===== src/rtl/lane_flag_reader.sv =====
// -----------------------------------------------------------------------------
// lane_flag_reader
//
// Read side for replicated per-lane writers. Each lane k posts a payload with a
// one-cycle pulse on set_i[k]. The payload goes into a per-lane holding
// register and is marked pending. A round-robin scanner moves pending lanes,
// one at a time, onto a single valid/ready output stream.
//
// Output handshake: an entry is offered while out_valid_o is high. It is
// transferred on the rising edge where out_valid_o and out_ready_i are both
// high. out_lane_o and out_data_o hold steady from the cycle out_valid_o rises
// until that transfer. out_ready_i is ignored while out_valid_o is low.
//
// Ports
//   clk          in   1                 clock, all state on rising edge
//   rst_n        in   1                 asynchronous active-low reset
//   set_i        in   LANES             per-lane post pulse
//   set_data_i   in   LANES*PAYLOAD_W   lane k payload at [k*PAYLOAD_W +: PAYLOAD_W]
//   out_valid_o  out  1                 output entry valid
//   out_ready_i  in   1                 downstream accept
//   out_lane_o   out  IDX_W             lane index of presented entry
//   out_data_o   out  PAYLOAD_W         payload of presented entry
//   pending_o    out  LANES             per-lane holding register occupied
//   overflow_o   out  LANES             sticky: lane posted while already pending
//   clr_ovf_i    in   1                 clears all overflow bits
//   state_o      out  1                 scanner FSM state (0 = IDLE, 1 = PRESENT)
// -----------------------------------------------------------------------------
module lane_flag_reader #(
  parameter int LANES     = 4,
  parameter int PAYLOAD_W = 8,
  localparam int IDX_W    = $clog2(LANES)
) (
  input  logic                       clk,
  input  logic                       rst_n,
  input  logic [LANES-1:0]           set_i,
  input  logic [LANES*PAYLOAD_W-1:0] set_data_i,
  output logic                       out_valid_o,
  input  logic                       out_ready_i,
  output logic [IDX_W-1:0]           out_lane_o,
  output logic [PAYLOAD_W-1:0]       out_data_o,
  output logic [LANES-1:0]           pending_o,
  output logic [LANES-1:0]           overflow_o,
  input  logic                       clr_ovf_i,
  output logic [0:0]                 state_o
);

  localparam logic [0:0] ST_IDLE    = 1'b0;
  localparam logic [0:0] ST_PRESENT = 1'b1;

  logic [0:0]           state_q;
  logic [IDX_W-1:0]     ptr_q;
  logic [IDX_W-1:0]     lane_q;
  logic [PAYLOAD_W-1:0] data_q;

  logic [LANES-1:0]     pending_q;
  logic [LANES-1:0]     overflow_q;
  logic [PAYLOAD_W-1:0] hold_q [LANES];

  // One-hot: the lane whose holding register is moved to the output this cycle.
  logic [LANES-1:0]     load_vec;

  logic                 sel_found;
  logic [IDX_W-1:0]     sel_idx;
  logic [IDX_W:0]       cand;
  logic [IDX_W-1:0]     ptr_inc;

  // ---------------------------------------------------------------------------
  // Per-lane holding registers
  // ---------------------------------------------------------------------------
  for (genvar k = 0; k < LANES; k++) begin : g_lane
    logic                 lane_pend;
    logic                 lane_ovf;
    logic [PAYLOAD_W-1:0] lane_hold;
    logic [PAYLOAD_W-1:0] lane_payload;

    assign lane_payload = set_data_i[k*PAYLOAD_W +: PAYLOAD_W];

    always_ff @(posedge clk or negedge rst_n) begin
      if (!rst_n) begin
        lane_pend <= 1'b0;
        lane_ovf  <= 1'b0;
        lane_hold <= '0;
      end else begin
        // A load in the same cycle reads the old value (non-blocking), so the
        // new payload is captured without losing the one going out.
        if (set_i[k]) begin
          lane_hold <= lane_payload;
        end

        if (set_i[k]) begin
          lane_pend <= 1'b1;
        end else if (load_vec[k]) begin
          lane_pend <= 1'b0;
        end

        // Overwriting an entry that nobody has taken is the only way data is
        // lost. A fresh overflow event beats a simultaneous clear.
        if (set_i[k] && lane_pend && !load_vec[k]) begin
          lane_ovf <= 1'b1;
        end else if (clr_ovf_i) begin
          lane_ovf <= 1'b0;
        end
      end
    end

    assign pending_q[k]  = lane_pend;
    assign overflow_q[k] = lane_ovf;
    assign hold_q[k]     = lane_hold;
  end

  // ---------------------------------------------------------------------------
  // Round-robin selection: first pending lane at or after ptr_q, with wrap.
  // ptr_q and the loop offset are both below LANES, so one conditional
  // subtraction brings the candidate back into range.
  // ---------------------------------------------------------------------------
  always_comb begin
    sel_found = 1'b0;
    sel_idx   = '0;
    cand      = '0;
    for (int i = 0; i < LANES; i++) begin
      cand = {1'b0, ptr_q} + (IDX_W+1)'(i);
      if (cand >= (IDX_W+1)'(LANES)) begin
        cand = cand - (IDX_W+1)'(LANES);
      end
      if (!sel_found && pending_q[cand[IDX_W-1:0]]) begin
        sel_found = 1'b1;
        sel_idx   = cand[IDX_W-1:0];
      end
    end
  end

  always_comb begin
    load_vec = '0;
    if (state_q == ST_IDLE && sel_found) begin
      load_vec[sel_idx] = 1'b1;
    end
  end

  // After the last lane is served, the next search starts at lane 0.
  assign ptr_inc = (lane_q == IDX_W'(LANES-1)) ? '0 : lane_q + IDX_W'(1);

  // ---------------------------------------------------------------------------
  // Scanner FSM
  // ---------------------------------------------------------------------------
  always_ff @(posedge clk or negedge rst_n) begin
    if (!rst_n) begin
      state_q <= ST_IDLE;
      ptr_q   <= '0;
      lane_q  <= '0;
      data_q  <= '0;
    end else begin
      case (state_q)
        ST_IDLE: begin
          if (sel_found) begin
            lane_q  <= sel_idx;
            data_q  <= hold_q[sel_idx];
            state_q <= ST_PRESENT;
          end
        end
        ST_PRESENT: begin
          // lane_q and data_q are left alone here. New posts, including ones
          // to the presented lane, only go into the holding registers.
          if (out_ready_i) begin
            ptr_q   <= ptr_inc;
            state_q <= ST_IDLE;
          end
        end
        default: begin
          state_q <= ST_IDLE;
        end
      endcase
    end
  end

  assign out_valid_o = (state_q == ST_PRESENT);
  assign out_lane_o  = lane_q;
  assign out_data_o  = data_q;
  assign pending_o   = pending_q;
  assign overflow_o  = overflow_q;
  assign state_o     = state_q;

endmodule


===== config.mk =====
export PLATFORM = ihp-sg13g2
export DESIGN_NAME = lane_flag_reader
export DESIGN_NICKNAME = d
export VERILOG_FILES = /design/src/rtl/lane_flag_reader.sv
export SDC_FILE = /design/constraint.sdc
export NUM_CORES = 1
export LEC_CHECK = 0
export ABC_CLOCK_PERIOD_IN_PS = 2350
export BUFFER_PORTS_ARGS = -buffer_cell sg13g2_buf_2
export CAP_MARGIN = 30
export CELL_PAD_IN_SITES_DETAIL_PLACEMENT = 0
export CELL_PAD_IN_SITES_GLOBAL_PLACEMENT = 1
export CORE_ASPECT_RATIO = 1.2
export CORE_MARGIN = 20
export CORE_UTILIZATION = 30
export CTS_CLUSTER_DIAMETER = 150
export DETAILED_ROUTE_END_ITERATION = 12
export PLACE_DENSITY = 0.67
export SETUP_SLACK_MARGIN = 0.3
export SYNTH_ARGS = -nofsm -noshare
export SYNTH_HDL_FRONTEND = slang
export SYNTH_SLANG_ARGS = --single-unit

===== constraint.sdc =====
create_clock -name clk -period 2.35 [get_ports clk]
set_input_delay 0.1175 -clock clk [delete_from_list [all_inputs] [get_ports clk]]
set_output_delay 0.1175 -clock clk [all_outputs]
set_load 0.1 [all_outputs]

Word-level counts from Yosys, hierarchy flattened

Index checks and enable logic that the tools add are counted.

Output and inout port bits: 20
Flip-flop bits (word level): 53
Logic and storage cells: 111
Input bits: 40

Muxes and demuxes: 43
Reductions and logical operators: 30
Add/subtract/negate cells: 8
Eq/ne operators: 1
Order comparisons: 11
Bitwise gates (word level): 2

Operators with widths:

| cell                | number |
|---|---|
| $mux 1              | 24 |
| $mux 2              | 9 |
| $bmux 8 s2          | 1 |
| $mux 8              | 2 |
| $reduce_bool 2->1   | 8 |
| $lt 2x3->1 const B  | 5 |
| $logic_and 1x1->1   | 13 |
| $ge 3x3->1 const B  | 4 |
| $bmux 1 s2          | 4 |
| $sub 2x1->2 const B | 4 |
| $logic_not 1->1     | 7 |
| $add 2x2->3 const B | 2 |
| $mux 4              | 1 |
| $reduce_and 2->1    | 2 |
| $add 2x1->3 const B | 1 |
| $ge 2x3->1 const B  | 1 |
| $not 2->3           | 1 |
| $add 2x1->2 const B | 1 |
| $demux 1 s2         | 1 |
| $eq 2x2->1 const B  | 1 |
| $ge 2x1->1 const B  | 1 |
| $pmux 1 s2          | 1 |
| $not 1->1           | 1 |

Longest topological paths before layout

Gate-level depths: netlist (run 1).

Word-level depth: 22
Depth in mapped cells: 7
Gate-level depth less buffers: 5

Worst setup path after synthesis (run 1)

Ideal clock, no wire load.

Path type: flip-flop to flip-flop
Start point: register state_q, in the netlist out_valid_o
End point: register data_q[0], in the netlist out_data_o[0]
Stages on the path, launching flop included: 6
Data arrival time: 1068 ps
Buffers on the path: 1
Path slack: 1144 ps
Cells stage by stage: dfrbpq_1 or2_1 or3_1 buf_8 a21oi_2 a221oi_1

Word-level cells in the longest chain between the ends: 2

Ends and longest elaborated chain:

| what                       | line | RTL |
|---|---|---|
| start, declared            | 50   | `logic [0:0] state_q;` |
| start signal, assigned     | 147  | `state_q <= ST_IDLE;` |
| start signal, assigned     | 157  | `state_q <= ST_PRESENT;` |
| start signal, assigned     | 165  | `state_q <= ST_IDLE;` |
| $not 1->1 (no line)        | -    |  |
| $reduce_and 2->1 (no line) | -    |  |
| end signal, assigned       | 156  | `data_q <= hold_q[sel_idx];` |
| end, declared              | 53   | `logic [PAYLOAD_W-1:0] data_q;` |

Every way passes these cells.
A chain may end at the register's enable or synchronous reset.

Final worst setup path (run 1)

Start point: register g_lane[1].lane_pend
End point: register data_q[0], in the netlist out_data_o[0]

Word-level cells in the longest chain between the ends: 16
Elaborated cells between the ends (all ways): 27
Classes of those cells: mux: 19; bitwise: 1; reduce/logical: 7

Ends and longest elaborated chain:

| what                                       | line | RTL |
|---|---|---|
| start, declared                            | 71   | `logic lane_pend;` |
| start signal, assigned                     | 80   | `lane_pend <= 1'b0;` |
| start signal, assigned                     | 91   | `lane_pend <= 1'b1;` |
| start signal, assigned                     | 93   | `lane_pend <= 1'b0;` |
| $bmux 1 s2                                 | 125  | `if (!sel_found && pending_q[cand[IDX_W-1:0]]) begin` |
| $mux 1 (implied by the code)               | 125  |  |
| $mux 1                                     | 125  |  |
| $logic_not 1->1                            | 125  |  |
| $logic_and 1x1->1                          | 125  |  |
| $mux 1                                     | 125  |  |
| $logic_not 1->1                            | 125  |  |
| $logic_and 1x1->1                          | 125  |  |
| $mux 1                                     | 125  |  |
| $logic_not 1->1                            | 125  |  |
| $logic_and 1x1->1                          | 125  |  |
| $mux 2                                     | 125  |  |
| $not 2->3 (implied by the code)            | 156  |  |
| $bmux 8 s2                                 | 156  |  |
| $mux 8 (implied by the code) (2 in series) | 156  |  |

Several ways; a longest one is shown, not always the timed one. The select of a mux whose other input is x is not followed.

==> results of run 1 <==
[area by class of cell]
class	instances	area, um^2
clock inverters	3	16.3
fillers	928	9200
flip-flops and latches	53	2600
clock buffers	9	131
repair buffers	76	659
multi-input cells	133	1570
inverters	14	76.2
[synthesized netlist by cell type]
library cell,number,area (um^2)
nand2_2,1,10.9
a21o_1,5,63.5
nand2_1,24,174
nor2_1,10,72.6
nor3_1,1,9.07
xnor2_1,1,14.5
or2_1,1,9.07
nor2b_1,3,27.2
nand3b_1,1,12.7
a21oi_2,7,102
buf_4,1,14.5
mux2_1,28,508
a21oi_1,3,27.2
a221oi_1,9,131
or4_1,3,43.5
nor4_2,1,21.8
or3_1,3,38.1
nand2b_1,4,36.3
nor2b_2,1,12.7
nor2_2,2,21.8
nor3_2,1,16.3
dfrbpq_1,53,2600
and2_1,3,27.2
buf_16,1,45.4
buf_8,2,47.2
inv_1,14,76.2
o21ai_1,21,191
buf_1,14,102
[registers in the layout, indices dropped and copies added, names as in the netlist]
register          cells
g_lane.lane_ovf       4
g_lane.lane_pend      4
out_lane_o            2
out_data_o            8
g_lane.lane_hold     32
ptr_q                 2
out_valid_o           1
[cells by family after synthesis]
family / count (synthesis) / synth area share, %
AO/OA/AOI/OAI: 45 / 11.5
XOR/XNOR: 1 / 0.326
buffers and inverters: 32 / 6.40
flip-flops: 53 / 58.3
multiplexers: 28 / 11.4
AND/OR/NAND/NOR: 59 / 12.0
[worst max-delay path: stages (launching register included)]
cell      delay [ns]
dfrbpq_1        0.28
mux2_1          0.16
nor2b_2         0.06
nor3_2          0.16
buf_1           0.26
mux2_1          0.21
a221oi_1        0.16
[metrics by stage]
step           cell area, um^2  utilization (%)  cells  power, uW
2_1_floorplan             4450                -    218       2360
4_1_cts                   5050             35.4    288       2840
3_5_place_dp              4900             34.4    276       2500
3_3_place_gp              4900             34.4    276       2490
6_report                  5050             35.4    288       2820
5_1_grt                   5050             35.4    288       2930
[power by group through the flow]
stage / sequential, uW / clock, uW / combinational (uW)
2_1_floorplan: 1780 / 0 / 579
3_3_place_gp: 1520 / 0 / 970
3_5_place_dp: 1530 / 0 / 979
4_1_cts: 1510 / 350 / 982
5_1_grt: 1520 / 372 / 1030
6_report: 1510 / 339 / 971
[how the worst max path moves through the flow]
stage	from	slack, ns	end
floorplan	out_valid_o$_DFF_PN0_	1.14	out_data_o[0]$_DFFE_PN0P_
global placement	g_lane[1].lane_pend$_DFFE_PN0P_	1.01	out_data_o[0]$_DFFE_PN0P_
detailed placement	g_lane[1].lane_pend$_DFFE_PN0P_	0.95	out_data_o[6]$_DFFE_PN0P_
CTS	g_lane[1].lane_pend$_DFFE_PN0P_	0.91	out_data_o[0]$_DFFE_PN0P_
global route	g_lane[1].lane_pend$_DFFE_PN0P_	0.82	out_data_o[0]$_DFFE_PN0P_
finish	g_lane[1].lane_pend$_DFFE_PN0P_	0.93	out_data_o[0]$_DFFE_PN0P_
[layer usage]
layer   track usage [%]  up-vias
Metal1                -      923
Metal2             11.5      787
Metal3             7.67       10
Metal4                0        0
Metal5                0        -
==> results.json, run 1 <==
{
  "clock_skew_ns": 0.00401,
  "grt_pass1_wl_um": 13400,
  "drtPass1Iterations": 4,
  "power.share.sequential_pct": 53.5,
  "hold_slack_ns": 0.0406,
  "gp_congestion": 0.512,
  "hold_end": "g_lane[1].lane_hold[0]$_DFFE_PN0P_",
  "wl_per_cell_um": 31.0,
  "ys_types": 28,
  "maxSlewHeadroom_pct": 88.8,
  "min_path_cells": 3,
  "arrival_ns": 1.52,
  "nNetsFinal": 327,
  "min_period_ns": 1.42,
  "viasPerCell": 5.97,
  "reg2reg_slack_ns": 0.93,
  "hp-start": "set_data_i[8]",
  "cts_buffers": 9,
  "tap_cells": 0,
  "ir_worst_vdd_mv": 5.05,
  "syn_area_per_cell_um2": 20.4,
  "core_area_um2": 14300,
  "start_util_pct": 31.2,
  "status": "finished clean",
  "grt_max_degree": 9,
  "startpoint_type": "register",
  "antenna_found_initial": 0,
  "die_x_um": 151,
  "hold_viol_final": 0,
  "clkPwrFrac_pct": 12.0,
  "clockRootBuffer": "buf_4",
  "cts_sinks": 53,
  "p_int_uw": 1840,
  "rows": 34,
  "p_comb_share_pct": 34.5,
  "cts_tree": "done",
  "cts_resized": 0,
  "rr_worst_depth": 6,
  "drv_fanout": 0,
  "cp.required_ns": 2.44,
  "antenna-diode-count": 0,
  "syn_area_um2": 4450,
  "worst_pin_slew_ns": 0.280,
  "drv_slew": 0,
  "hp-class": "input port to register",
  "dpl.hpwl_um": 7220,
  "r2r_end": "out_data_o[0]$_DFFE_PN0P_",
  "yosysSeqAreaShare_pct": 58.3,
  "mostFrequentLayoutCells": "59 x buf_2, 53 x dfrbpq_1, 28 x mux2_1",
  "cts_setup_buffers": 0,
  "first_iter_violations": 76,
  "r2r_start": "g_lane[1].lane_pend$_DFFE_PN0P_",
  "worst_slack_ns": 0.926,
  "vias": 1720,
  "htreeDepth": 3,
  "syn-num-nets": 258,
  "p_switching_uw": 975,
  "rsz0062_at_grt": "no",
  "clockBufferDepth": 2,
  "power.leakage_uw": 0.600,
  "yosys_warnings": 1,
  "critPathKind": "register to register",
  "area_growth_pct": 13.4,
  "power_density_nw_per_um2": 558,
  "min_period_over_period_pct": 60.6,
  "wirelength_um": 8940,
  "switching_share_pct": 34.6,
  "ant_nets": 0,
  "metal4_wirelength_um": 31,
  "hold_buffers": 0,
  "grt.total_usage_pct": 4.72,
  "drcViolationCount": 0,
  "die_y_um": 173,
  "end_kind": "register",
  "layout-drive-gt1-share_pct": 28.1,
  "wl_metal3_um": 4030,
  "fmax_mhz": 702,
  "synth_seq_cells": 53,
  "io_pins": 60,
  "cp_max_fo": 8,
  "top_layer_used": "Metal4",
  "die_area_um2": 26200,
  "final_common_cell": "buf_2",
  "place_ws_ns": 0.945,
  "maxCapViolations": 0,
  "clk_latency_ns": 0.24,
  "grt_pass1_vias": 1930,
  "tns_ns": 0,
  "portBuffers": 59,
  "wirelength_metal2_um": 4880,
  "synth_cells": 218,
  "clkTransAtPathRegs_ns": 0.05,
  "setup_viol": 0,
  "grt_overflow": 0
}
Power figures use the tool's default switching activity.
==> run 2: changes to the inputs <==
--- a/config.mk
+++ b/config.mk
@@ -5,7 +5,7 @@
 export SDC_FILE = /design/constraint.sdc
 export NUM_CORES = 1
 export LEC_CHECK = 0
-export ABC_CLOCK_PERIOD_IN_PS = 2350
+export ABC_CLOCK_PERIOD_IN_PS = 1450
 export BUFFER_PORTS_ARGS = -buffer_cell sg13g2_buf_2
 export CAP_MARGIN = 30
 export CELL_PAD_IN_SITES_DETAIL_PLACEMENT = 0
==> constraint.sdc (replaced) <==
create_clock -name clk -period 1.45 [get_ports clk]
set_input_delay 0.0725 -clock clk [delete_from_list [all_inputs] [get_ports clk]]
set_output_delay 0.0725 -clock clk [all_outputs]
set_load 0.1 [all_outputs]
==> run 2 against run 1 <==
Design area up 9.7%. Via count up 5.5%. Global-route usage up 0.16 points. Critical path depth fell by 1. Sequential power grew 63%. Hold slack got worse by 0.020 ns. Largest power group unchanged.
==> results.json, run 2 (synthesis results as in run 1) <==
{
  "die_area_um2": 26200,
  "setup_viol": 0,
  "die_x_um": 151,
  "core_area_um2": 14300,
  "r2r_start": "g_lane[3].lane_pend$_DFFE_PN0P_",
  "area_growth_pct": 24.4,
  "multiInputGateArea_um2": 1590,
  "wl_per_cell_um": 28.9,
  "cp_max_fo": 8,
  "rows": 34,
  "power_density_nw_per_um2": 880,
  "clock_skew_ns": 0.00532,
  "finish.utilization_pct": 38.8,
  "tns_ns": 0,
  "end_kind": "register",
  "grt_max_degree": 9,
  "first_iter_violations": 45,
  "drcViolationCount": 0,
  "dpl.hpwl_um": 7380,
  "largest_reg_flops": 32,
  "clockBufferDepth": 2,
  "min_period_ns": 1.14,
  "drv_slew": 0,
  "max_flop_register": "g_lane.lane_hold",
  "cp_cell_sequence": "a21oi_2 -> nor3_2 -> buf_8 -> mux2_1 -> a221oi_1",
  "ir_worst_vdd_mv": 27.8,
  "drtPass1Iterations": 5,
  "viasPerCell": 5.55,
  "stdcell_area_um2": 5540,
  "cpPeakStageDelay_ns": 0.27,
  "nNetsFinal": 362,
  "wl_metal3_um": 4000,
  "hold_viol_final": 0,
  "power.leakage_uw": 0.573,
  "antenna_found_initial": 0,
  "startpoint_type": "register",
  "cts_sinks": 53,
  "fmax_mhz": 876,
  "maxSlewHeadroom_pct": 90.8,
  "ant_nets": 0,
  "grt.total_usage_pct": 4.88,
  "cts_tree": "done",
  "grt_overflow": 0,
  "place_ws_ns": 0.0750,
  "cts_buffers": 9,
  "mostFrequentLayoutCells": "64 x buf_2, 47 x dfrbpq_1, 35 x buf_1",
  "postPlaceCellArea_um2": 4950,
  "grt_pass1_wl_um": 13700,
  "wirelength_um": 9470,
  "die_y_um": 173,
  "seqCellArea_um2": 2610,
  "worst_pin_slew_ns": 0.231,
  "arrival_ns": 1.24,
  "crit_family": "flip-flops",
  "cp.required_ns": 1.55,
  "tap_cells": 0,
  "clockRootBuffer": "buf_4",
  "htreeDepth": 3,
  "slowest_stage": "dfrbpq_1",
  "nFillCells": 917,
  "grt_pass1_vias": 1983,
  "path_depth": 5,
  "clk_latency_ns": 0.24,
  "antenna-diode-count": 0,
  "io_pins": 60,
  "gp_congestion": 0.504,
  "rsz0062_at_grt": "yes",
  "worstSetupEndpoint": "out_data_o[6]$_DFFE_PN0P_",
  "wirelength_metal2_um": 5380,
  "startpoint": "g_lane[3].lane_pend$_DFFE_PN0P_",
  "status": "finished clean",
  "clkTransAtPathRegs_ns": 0.05,
  "layout-drive-gt1-share_pct": 30.3,
  "crit_buf_inv": 1,
  "portBuffers": 59,
  "final_common_cell": "buf_2",
  "p_total_uw": 4870,
  "vias": 1814,
  "critPathKind": "register to register",
  "metal4_wirelength_um": 59,
  "worst_slack_ns": 0.308,
  "drv_fanout": 0,
  "hp-class": "input port to asynchronous set/reset pin",
  "rr_worst_depth": 5,
  "reg2reg_slack_ns": 0.31,
  "r2r_end": "out_data_o[6]$_DFFE_PN0P_",
  "maxCapViolations": 0,
  "start_util_pct": 31.2,
  "min_period_over_period_pct": 78.7
}
==> run 2: cell type report <==
type | instances | share of cell area (%)
clock inverters | 3 | 0.295
repair buffers | 111 | 19.7
multi-input cells | 133 | 28.7
clock buffers | 13 | 2.88
inverters | 14 | 1.38
flip-flops and latches | 53 | 47.1
==> run 2: how the worst min path moves through the flow <==
stage	slack (ns)	to
3_3_place_gp	0.24	g_lane[0].lane_hold[0]$_DFFE_PN0P_
2_1_floorplan	0.17	g_lane[0].lane_hold[0]$_DFFE_PN0P_
3_5_place_dp	0.24	g_lane[1].lane_hold[0]$_DFFE_PN0P_
6_report	0.02	g_lane[1].lane_hold[7]$_DFFE_PN0P_
4_1_cts	0.002	g_lane[1].lane_pend$_DFFE_PN0P_
5_1_grt	0.0003	g_lane[2].lane_hold[5]$_DFFE_PN0P_
==> run 2: per-stage QoR <==
step / hold slack (ns) / cells
after global routing: 0.000324 / 327
after CTS: 0.00179 / 314
final: 0.0203 / 327
after detailed placement: 0.244 / 282
after global placement: 0.240 / 282
after floorplan: 0.170 / 218
==> run 2: what timing repair did <==
action	CTS	global route
gates resized for setup	9	8
endpoints found under the hold margin	9	4
setup buffers	7	9
pin swaps	4	7
hold buffers	9	4
endpoints found under the setup margin	15	16
cloned	0	0
==> run 2: metal layers <==
metal	up-vias	part of all wire (%)	track usage [%]
Metal1	1002	-	-
Metal2	794	57	12.4
Metal3	16	42	7.55
Metal4	2	0.62	0
Metal5	-	0.25	0
==> run 2: power by group <==
group | internal [uW] | switching (uW) | total, uW
logic | 626 | 1200 | 1820
clock network | 266 | 323 | 590
registers | 2320 | 142 | 2460
total | 3210 | 1660 | 4870
==> run 2: worst reg2reg max path: stages (launching register included) <==
cell      delay, ns
dfrbpq_1       0.27
a21oi_2        0.09
nor3_2         0.19
buf_8          0.14
mux2_1         0.16
a221oi_1       0.15
==> run 3: changes to the inputs <==
--- a/config.mk
+++ b/config.mk
@@ -5,7 +5,7 @@
 export SDC_FILE = /design/constraint.sdc
 export NUM_CORES = 1
 export LEC_CHECK = 0
-export ABC_CLOCK_PERIOD_IN_PS = 1450
+export ABC_CLOCK_PERIOD_IN_PS = 1100
 export BUFFER_PORTS_ARGS = -buffer_cell sg13g2_buf_2
 export CAP_MARGIN = 30
 export CELL_PAD_IN_SITES_DETAIL_PLACEMENT = 0
==> constraint.sdc (replaced) <==
create_clock -name clk -period 1.1 [get_ports clk]
set_input_delay 0.055 -clock clk [delete_from_list [all_inputs] [get_ports clk]]
set_output_delay 0.055 -clock clk [all_outputs]
set_load 0.1 [all_outputs]
==> run 3 against run 2 <==
The flow now finishes with violations (setup timing). Non-clock buffer count up 27. Setup slack worse by 0.33 ns. Wire length down 1.7%. Die area unchanged. Design area up 12%. Clock power up 29%. Via count up 3.6%. Sequential power up 31%. Combinational power up 57%. Largest power group unchanged.
==> results.json, run 3 (synthesis results as in run 1) <==
{
  "clk_latency_ns": 0.23,
  "r2r_start": "ptr_q[0]$_DFFE_PN0P_",
  "portBuffers": 59,
  "tap_cells": 0,
  "power.share.sequential_pct": 47.2,
  "switching_share_pct": 32.3,
  "grt.total_usage_pct": 4.87,
  "finish.utilization_pct": 43.7,
  "maxSlewHeadroom_pct": 90.2,
  "p_switching_uw": 2210,
  "wirelength_um": 9300,
  "rows": 34,
  "htreeDepth": 3,
  "first_iter_violations": 75,
  "antenna-diode-count": 0,
  "power_density_nw_per_um2": 1100,
  "gp_congestion": 0.501,
  "clkPwrFrac_pct": 11.1,
  "clockBufferDepth": 2,
  "startpoint_type": "register",
  "rr_worst_depth": 6,
  "hp-class": "input port to register",
  "die_x_um": 151,
  "start_util_pct": 31.2,
  "setup_viol": 3,
  "largest_reg_flops": 32,
  "layout-drive-gt1-share_pct": 33.3,
  "mostFrequentLayoutCells": "68 x buf_2, 45 x dfrbpq_1, 32 x dlygate4sd3_1",
  "final_common_cell": "buf_2",
  "instances_no_fill": 354,
  "min_path_cells": 3,
  "die_area_um2": 26200,
  "crit_buf_inv": 1,
  "place_inst": 287,
  "die_y_um": 173,
  "antenna_found_initial": 0,
  "cp_max_fo": 6,
  "area_growth_pct": 39.8,
  "min_period_ns": 1.12,
  "ir_worst_vdd_mv": 6.98,
  "grt_pass1_wl_um": 13800,
  "clkTransAtPathRegs_ns": 0.05,
  "maxCapViolations": 0,
  "clock_skew_ns": 0.00373,
  "max_flop_register": "g_lane.lane_hold",
  "reg2reg_slack_ns": -0.02,
  "cp_cell_sequence": "nand2b_1 -> nor2_2 -> nor3_2 -> buf_8 -> mux2_1 -> a221oi_1",
  "critPathKind": "register to register",
  "drtPass1Iterations": 4,
  "cts_tree": "done",
  "cts_sinks": 53,
  "path_depth": 6,
  "crit_family": "simple AND/OR/NAND/NOR gates",
  "end_kind": "register",
  "rsz0062_at_grt": "yes",
  "hp-start": "out_ready_i",
  "worst_pin_slew_ns": 0.247,
  "violations": "setup timing",
  "wl_per_cell_um": 26.3,
  "ant_nets": 0,
  "io_pins": 60,
  "drv_fanout": 0,
  "core_area_um2": 14300,
  "viasPerCell": 5.31,
  "drv_slew": 0,
  "slowest_stage": "dfrbpq_1",
  "p_comb_share_pct": 41.6,
  "hold_viol_final": 0,
  "vias": 1880,
  "nNetsFinal": 389,
  "hold_end": "ptr_q[0]$_DFFE_PN0P_",
  "grt_overflow": 0,
  "p_int_uw": 4620,
  "min_period_over_period_pct": 102,
  "dpl.hpwl_um": 7260,
  "power.leakage_uw": 0.553,
  "cpPeakStageDelay_ns": 0.21,
  "drcViolationCount": 0,
  "grt_max_degree": 9,
  "status": "finished, violations left",
  "worst_slack_ns": -0.0175,
  "r2r_end": "out_data_o[5]$_DFFE_PN0P_",
  "fmax_mhz": 895,
  "grt_pass1_vias": 2083,
  "clockRootBuffer": "buf_4",
  "cts_buffers": 9,
  "arrival_ns": 1.21,
  "cp.required_ns": 1.19
}
## run 3: changes by cell type in the layout (fill, tap and decap cells not counted), moves of 2 or more
cell and change:
buf_2 +4, dfrbpq_2 +2, dfrbpq_1 -2, nand2_2 +2, nand2_1 -2, buf_16 +5, buf_8 +7, buf_1 -8
dlygate4sd3_1 +19
## run 3: final cells by class
class / count / area (um^2)
Timing Repair Buffer: 138 / 1770
Clock inverter: 3 / 16.3
Sequential cell: 53 / 2610
Clock buffer: 13 / 160
Inverter: 14 / 81.6
Fill cell: 841 / 8030
Multi-Input combinational cell: 133 / 1590
## run 3: worst max path at each step
stage,from,to
floorplan,out_valid_o$_DFF_PN0_,g_lane[2].lane_ovf$_DFFE_PN0P_
global placement,g_lane[0].lane_pend$_DFFE_PN0P_,g_lane[1].lane_pend$_DFFE_PN0P_
detailed placement,ptr_q[1]$_DFFE_PN0P_,out_data_o[5]$_DFFE_PN0P_
CTS,ptr_q[1]$_DFFE_PN0P_,out_data_o[5]$_DFFE_PN0P_
global route,ptr_q[0]$_DFFE_PN0P_,out_data_o[5]$_DFFE_PN0P_
finish,ptr_q[0]$_DFFE_PN0P_,out_data_o[5]$_DFFE_PN0P_
## run 3: stage by stage
| step | TNS, ns | hold slack (ns) | worst slack (ns) | cell area (um^2) | power (uW) |
|---|---|---|---|---|---|
| after CTS | 0 | 0.000432 | 0.00692 | 5760 | 6430 |
| after floorplan | 0 | 0.152 | 0.0601 | 4470 | 5090 |
| after global placement | 0 | 0.223 | 0.0286 | 5040 | 5480 |
| final | -0.0272 | 0.0337 | -0.0175 | 6220 | 6840 |
| after detailed placement | 0 | 0.224 | 0.00446 | 5040 | 5500 |
| after global routing | -0.751 | 0.0163 | -0.0974 | 6220 | 7130 |
## run 3: layer usage
metal,vias up,track usage [%],routed length (um)
Metal5,-,0,0
Metal4,0,0,97
Metal3,16,8.07,4050
Metal2,809,11.7,5150
Metal1,1055,-,-
## run 3: worst reg2reg max path: cells and delay by family (launching register included)
kind            cells  stage delay (ns)
buf+inv             1             0.13
compound gates      1             0.15
simple gates        3             0.33
flops               1             0.21
mux                 1             0.16
## run 3: timing repair
item,4_1_cts,5_1_grt
gates cloned,0,0
setup buffers,8,11
hold buffers,26,6
hold endpoints to repair,26,6
gates resized for setup,13,32
setup endpoints to repair,21,26
pin swaps,8,14
## run 3: power by group through the flow
stage	logic, uW	registers (uW)	clock network, uW
after detailed placement	2230	3270	0
after global routing	3000	3270	860
final	2850	3230	761
after global placement	2210	3280	0
after floorplan	1270	3820	0
after CTS	2400	3230	795
